## src/rtl/mem_responder.sv

```systemverilog
// Memory-side responder for the CU strobes RD/WR/RDM, with separate instruction and data banks.
// Optional wait states are enabled with `define MEM_WAIT_EN (WAIT state plus counter); without it every request completes in one cycle.
module mem_responder #(
    parameter int ADDR_W   = 8,
    parameter int DATA_W   = 8,
    parameter int DEPTH    = 256,
    parameter int WAIT_CYC = 2
) (
    input  logic              clk,
    input  logic              rst,
    input  logic              RD,
    input  logic              WR,
    input  logic              RDM,
    input  logic [ADDR_W-1:0] addr,
    input  logic [DATA_W-1:0] wdata,
    output logic [DATA_W-1:0] rdata,
    output logic              rvalid,
    output logic              wack,
    output logic              busy,
    output logic              err
);

    localparam int IDX_W = $clog2(2 * DEPTH);

    typedef enum logic [1:0] {IDLE, WAIT, DONE} state_t;

    state_t state, state_nxt;

    // imem occupies words [0, DEPTH), dmem occupies [DEPTH, 2*DEPTH); imem is never written here
    logic [DATA_W-1:0] mem [2*DEPTH];

    logic [ADDR_W-1:0] addr_p0;
    logic [DATA_W-1:0] wdata_p0;
    logic              dsel_p0;
    logic              op_rd_p0;
    logic [IDX_W-1:0]  idx;

    logic request, legal, accept, reject;
    logic in_range;

    assign request  = RD | WR;
    assign in_range = (32'(addr) < 32'(DEPTH));
    assign legal    = ((RD && !WR) || (WR && !RD && RDM)) && in_range;
    assign accept   = (state == IDLE) && request && legal;
    assign reject   = (state == IDLE) && request && !legal;

    assign idx = IDX_W'(addr_p0) + (dsel_p0 ? IDX_W'(DEPTH) : '0);

`ifdef MEM_WAIT_EN
    localparam int CNT_W    = (WAIT_CYC > 2) ? $clog2(WAIT_CYC) : 1;
    localparam int CNT_LOAD = (WAIT_CYC > 1) ? (WAIT_CYC - 1) : 0;

    logic [CNT_W-1:0] cnt;

    always_ff @(posedge clk or posedge rst) begin
        if (rst) begin
            cnt <= '0;
        end else if (accept) begin
            cnt <= CNT_W'(CNT_LOAD);
        end else if (state == WAIT && cnt != '0) begin
            cnt <= cnt - CNT_W'(1);
        end
    end

    assign busy = (state == WAIT);
`else
    localparam int unused_wait_cyc = WAIT_CYC;

    assign busy = 1'b0;
`endif

    always_comb begin
        state_nxt = state;
        unique case (state)
            IDLE: begin
                if (accept) begin
`ifdef MEM_WAIT_EN
                    state_nxt = WAIT;
`else
                    state_nxt = DONE;
`endif
                end
            end
            WAIT: begin
`ifdef MEM_WAIT_EN
                if (cnt == '0) state_nxt = DONE;
`else
                state_nxt = IDLE;
`endif
            end
            DONE:    state_nxt = IDLE;
            default: state_nxt = IDLE;
        endcase
    end

    // control and completion outputs; rdata only moves on a completed read
    always_ff @(posedge clk or posedge rst) begin
        if (rst) begin
            state  <= IDLE;
            rvalid <= 1'b0;
            wack   <= 1'b0;
            err    <= 1'b0;
            rdata  <= '0;
        end else begin
            state  <= state_nxt;
            rvalid <= (state == DONE) && op_rd_p0;
            wack   <= (state == DONE) && !op_rd_p0;
            err    <= reject;
            if (state == DONE && op_rd_p0) rdata <= mem[idx];
        end
    end

    // request capture
    always_ff @(posedge clk) begin
        if (accept) begin
            addr_p0  <= addr;
            wdata_p0 <= wdata;
            dsel_p0  <= RDM;
            op_rd_p0 <= RD;
        end
    end

    // write commit; a reset during WAIT/DONE returns state to IDLE so nothing lands
    always_ff @(posedge clk) begin
        if (state == DONE && !op_rd_p0) mem[idx] <= wdata_p0;
    end

endmodule

```

## config.mk

```make
export PLATFORM = ihp-sg13g2
export DESIGN_NAME = mem_responder
export DESIGN_NICKNAME = d
export VERILOG_FILES = /design/src/rtl/mem_responder.sv
export SDC_FILE = /design/constraint.sdc
export NUM_CORES = 2
export LEC_CHECK = 0
export BUFFER_PORTS_ARGS = -buffer_cell sg13g2_buf_2
export CORE_AREA = 25 25 1066 653
export CTS_CLUSTER_SIZE = 5
export DETAILED_ROUTE_END_ITERATION = 12
export DIE_AREA = 0 0 1091 678
export PLACE_DENSITY_LB_ADDON = 0.12
export SETUP_SLACK_MARGIN = 0.2
export SLEW_MARGIN = 20
export SYNTH_ARGS = -nofsm -noshare
export SYNTH_HDL_FRONTEND = slang
export SYNTH_SLANG_ARGS = --single-unit
```

## constraint.sdc

```tcl
create_clock -name clk -period 2.9 [get_ports clk]
set_clock_uncertainty 0.15 [all_clocks]
set_input_delay 0.435 -clock clk [delete_from_list [all_inputs] [get_ports clk]]
set_output_delay 0.435 -clock clk [all_outputs]
set_load 0.03 [all_outputs]
```

==> impl_results.md <==
- Status: finished, violations left
- Failing checks: max-fanout violations
- DR iter-0 viols: 7,187
- DR DRC count: 0
- Nets: 18.9k
- P_leak: 16,800 nW
- CP top delay family: simple AND/OR/NAND/NOR gates
- Grt total ovfl: 0
- Unrepaired setup endpoints after global routing: true
- Crit path cell chain: buf_1 -> buf_8 -> buf_8 -> buf_2 -> buf_1 -> mux4_1 -> mux2_2 -> nand2_1 -> nand3_1 -> nor4_2 -> and4_1 -> and4_1 -> a22oi_1
- First-pass GRT wire length: about 1,200,000 um
- FF+latch count, synth: roughly 4.1k
- Via/cell ratio: around 6.3
- WS Path Type: register to register
- Fill cell count: 26.9k
- VDD IR max: ~13 mV
- Period utilization: 0.973
- Initial antenna violation count: 22
- Crit path arrival time: roughly 3.1 ns
- Crit path capture type: register
- Setup Viol. Count Final: 0
- Post-synth cell types: 37
- TAP cells: 0
- Core ar.: 649,000 sq um
- Die width: between 1000 and 1500 um
- DR vias: 119k
- Global placement routability congestion: 0.630
- Max Clock Freq: roughly 0.35 GHz
- Routed WL: around 900,000 um
- Maximum clock path buffer count: 4
- # clock sinks: between 4k and 5k
- Mapped cell area: between 300,000 and 400,000 sq um
- Final HPWL DP: about 700,000 um
- Buf+Inv Stages, Crit Path: 5
- Post-Syn Instances: 12.7k
- Final hold viol count: 0
- Dpl ws: -0.801 ns
- R2r startpoint: addr_p0[2]
- Max-slew violation count: 0
- CP Depth: 13
- Max_cap viols: 0
- Slowest CP cell: nand3_1
- Largest net degree at the start of global routing: 17
- Register area: between 200,000 and 250,000 sq um
- CTS tree: built
- Port Buf Inserts: 31
- Post-route setup slack: approximately 0.078 ns
- Die Area: 740,000 sq um
- R2r worst-path depth: 13
- Ys Warns: 1
- Io pins: 33
- Power, Total: 173 mW
- Routed Antenna Nets: 0
- Critical Path RT: 3.17 ns
- CP max stage delay: 0.46 ns
- Max-fanout violation count: 11
- Worst skew pair latency: approximately 0.56 ns
- Root Driver: buf_16
- Hold Path Class: register to register
- Vias in the first global route: around 130k
- Drt wl/cell: 47.6 um
- Slew Limit Headroom: 0.592
- GRT Overall Usage: 0.151
- CP Max Fanout: 8
- Die Height: a little under 700 um
- Worst slew pin tran: 1.02 ns
- Reg clk slew, reported paths: around 0.020 ns
- Reg-to-reg setup timing slack: 0.08 ns
- Final min period: ~2.8 ns
- Num CTS Buffers: between 900 and 1k
- WHS Endpoint: mem[391][3]
- Critical Path Start Type: register
- H-tree depth: 7
- Pwr Density: approximately 400 nW/um^2
- Share of layout cells above drive strength 1: 0.117
- Row count: 165
- Worst hold start: mem[391][3]
- Post-Syn Area per Cell: approximately 28 sq um
- Seq/Total Area, Yosys: 0.567
- Initial Util: 0.550
- DRT Pass-1 Iters: 5
- Cell depth of the worst hold path: 1
- Multi-input gate area: about 130,000 sq um
- Worst reg2reg endpoint: rdata[2]
- Area added between synthesis and finish: 22.8%
-- placed cells by master, fill, tap and decap left out, drive strengths merged, types with 13 or more instances in the layout --
cell type / instances
buf: 3634
a21o: 19
a21oi: 102
nor2: 212
dlygate4sd3: 32
nor3: 45
nand4: 35
nand2: 513
nor4: 26
a22oi: 258
and2: 46
or2: 15
a221oi: 68
nand2b: 93
o21ai: 114
and4: 13
mux4: 1012
nor2b: 17
tiehi: 4114
mux2: 4291
inv: 24
antennanp: 15
nand3: 115
dfrbpq: 4126
-- cell families (layout without fill, tap and decap cells) --
kind of cell,after synthesis,in the layout,share of synthesized area
DFF,4126,4126,0.567
and+or+nand+nor,1151,1151,0.0271
other,2,4130,0.0000407
muxes,5303,5303,0.327
buffers and inverters,1587,3690,0.0627
AOI/OAI and AO/OA,561,561,0.0168
-- registers in the layout, summed over array words and instances (netlist names) --
register and flops:
addr_p0 8, dsel_p0 1, err 1, mem 4096, op_rd_p0 1, rdata 8
rvalid 1, state 1, wack 1, wdata_p0 8
-- Yosys cell counts, drive strengths merged --
| cell | instances | area, sq um |
|---|---|---|
| a221oi | 68 | 987 |
| or4 | 2 | 29.0 |
| nor4 | 26 | 414 |
| a22oi | 258 | 2800 |
| and2 | 46 | 417 |
| mux4 | 1012 | 38600 |
| buf | 1564 | 22200 |
| tielo | 1 | 7.26 |
| o21ai | 114 | 1030 |
| nor2b | 17 | 158 |
| nand4 | 35 | 381 |
| nand3b | 9 | 114 |
| a21oi | 102 | 925 |
| nand3 | 115 | 1040 |
| inv | 23 | 134 |
| mux2 | 4291 | 77900 |
| or3 | 2 | 25.4 |
| nor2 | 212 | 1570 |
| a21o | 19 | 241 |
| nand2b | 93 | 844 |
| tiehi | 1 | 7.26 |
| dfrbpq | 4126 | 202000 |
| and3 | 8 | 102 |
| nand2 | 513 | 3740 |
| and4 | 13 | 189 |
| nor3 | 45 | 488 |
| or2 | 15 | 136 |
-- stage by stage --
stage	util	cells	hold slack [ns]	setup TNS (ns)	instance area (sq um)
after detailed placement	0.599	17900	0.156	-1036.77	389000
after global routing	0.675	18900	0.0678	0	438000
after floorplan	-	16800	0.147	0	386000
final	0.675	19000	0.162	0	438000
after CTS	0.673	18900	0.00573	0	437000
after global placement	0.599	17800	0.154	-65.12	389000
-- power by group --
part	internal, mW	switching [mW]	total, mW
clock network	51.5	21.6	73.1
registers	79.8	0.857	80.7
logic	9.21	10.0	19.2
-- layout make-up --
| type | count | share of cell area |
|---|---|---|
| repair buffers | 2632 | 0.0602 |
| flip-flops and latches | 4126 | 0.462 |
| tie cells | 4115 | 0.0682 |
| multi-input cells | 7015 | 0.302 |
| clock inverters | 1 | 0.0000124 |
| diodes | 15 | 0.000187 |
| clock buffers | 1034 | 0.107 |
| inverters | 23 | 0.000323 |
-- per-layer routing --
metal,track usage,routed length [um],share of wire
Metal5,0.0126,22700,0.025
Metal4,0.0104,34100,0.038
Metal3,0.296,479000,0.53
Metal2,0.280,368000,0.41
-- worst reg2reg max path: stages, from the launching register on --
cell and delay (ns):
dfrbpq_2 0.21, buf_1 0.09, buf_8 0.11, buf_8 0.12, buf_2 0.18, buf_1 0.16, mux4_1 0.19, mux2_2 0.23
nand2_1 0.07, nand3_1 0.46, nor4_2 0.27, and4_1 0.22, and4_1 0.17, a22oi_1 0.06
-- worst max path at each step --
stage	startpoint	to
global route	addr_p0[1]	rdata[1]
global placement	addr_p0[1]	rdata[4]
CTS	addr_p0[2]	mem[146][1]
finish	addr_p0[2]	rdata[2]
floorplan	addr_p0[1]	rdata[6]
detailed placement	addr_p0[1]	rdata[3]
-- repair_timing --
action	4_1_cts	5_1_grt
pin swaps	32	54
hold buffers	32	0
endpoints found under the setup margin	4040	450
setup buffers	3	26
endpoints found under the hold margin	19	0
gates resized for setup	101	118
Power figures use the tool's default switching activity.
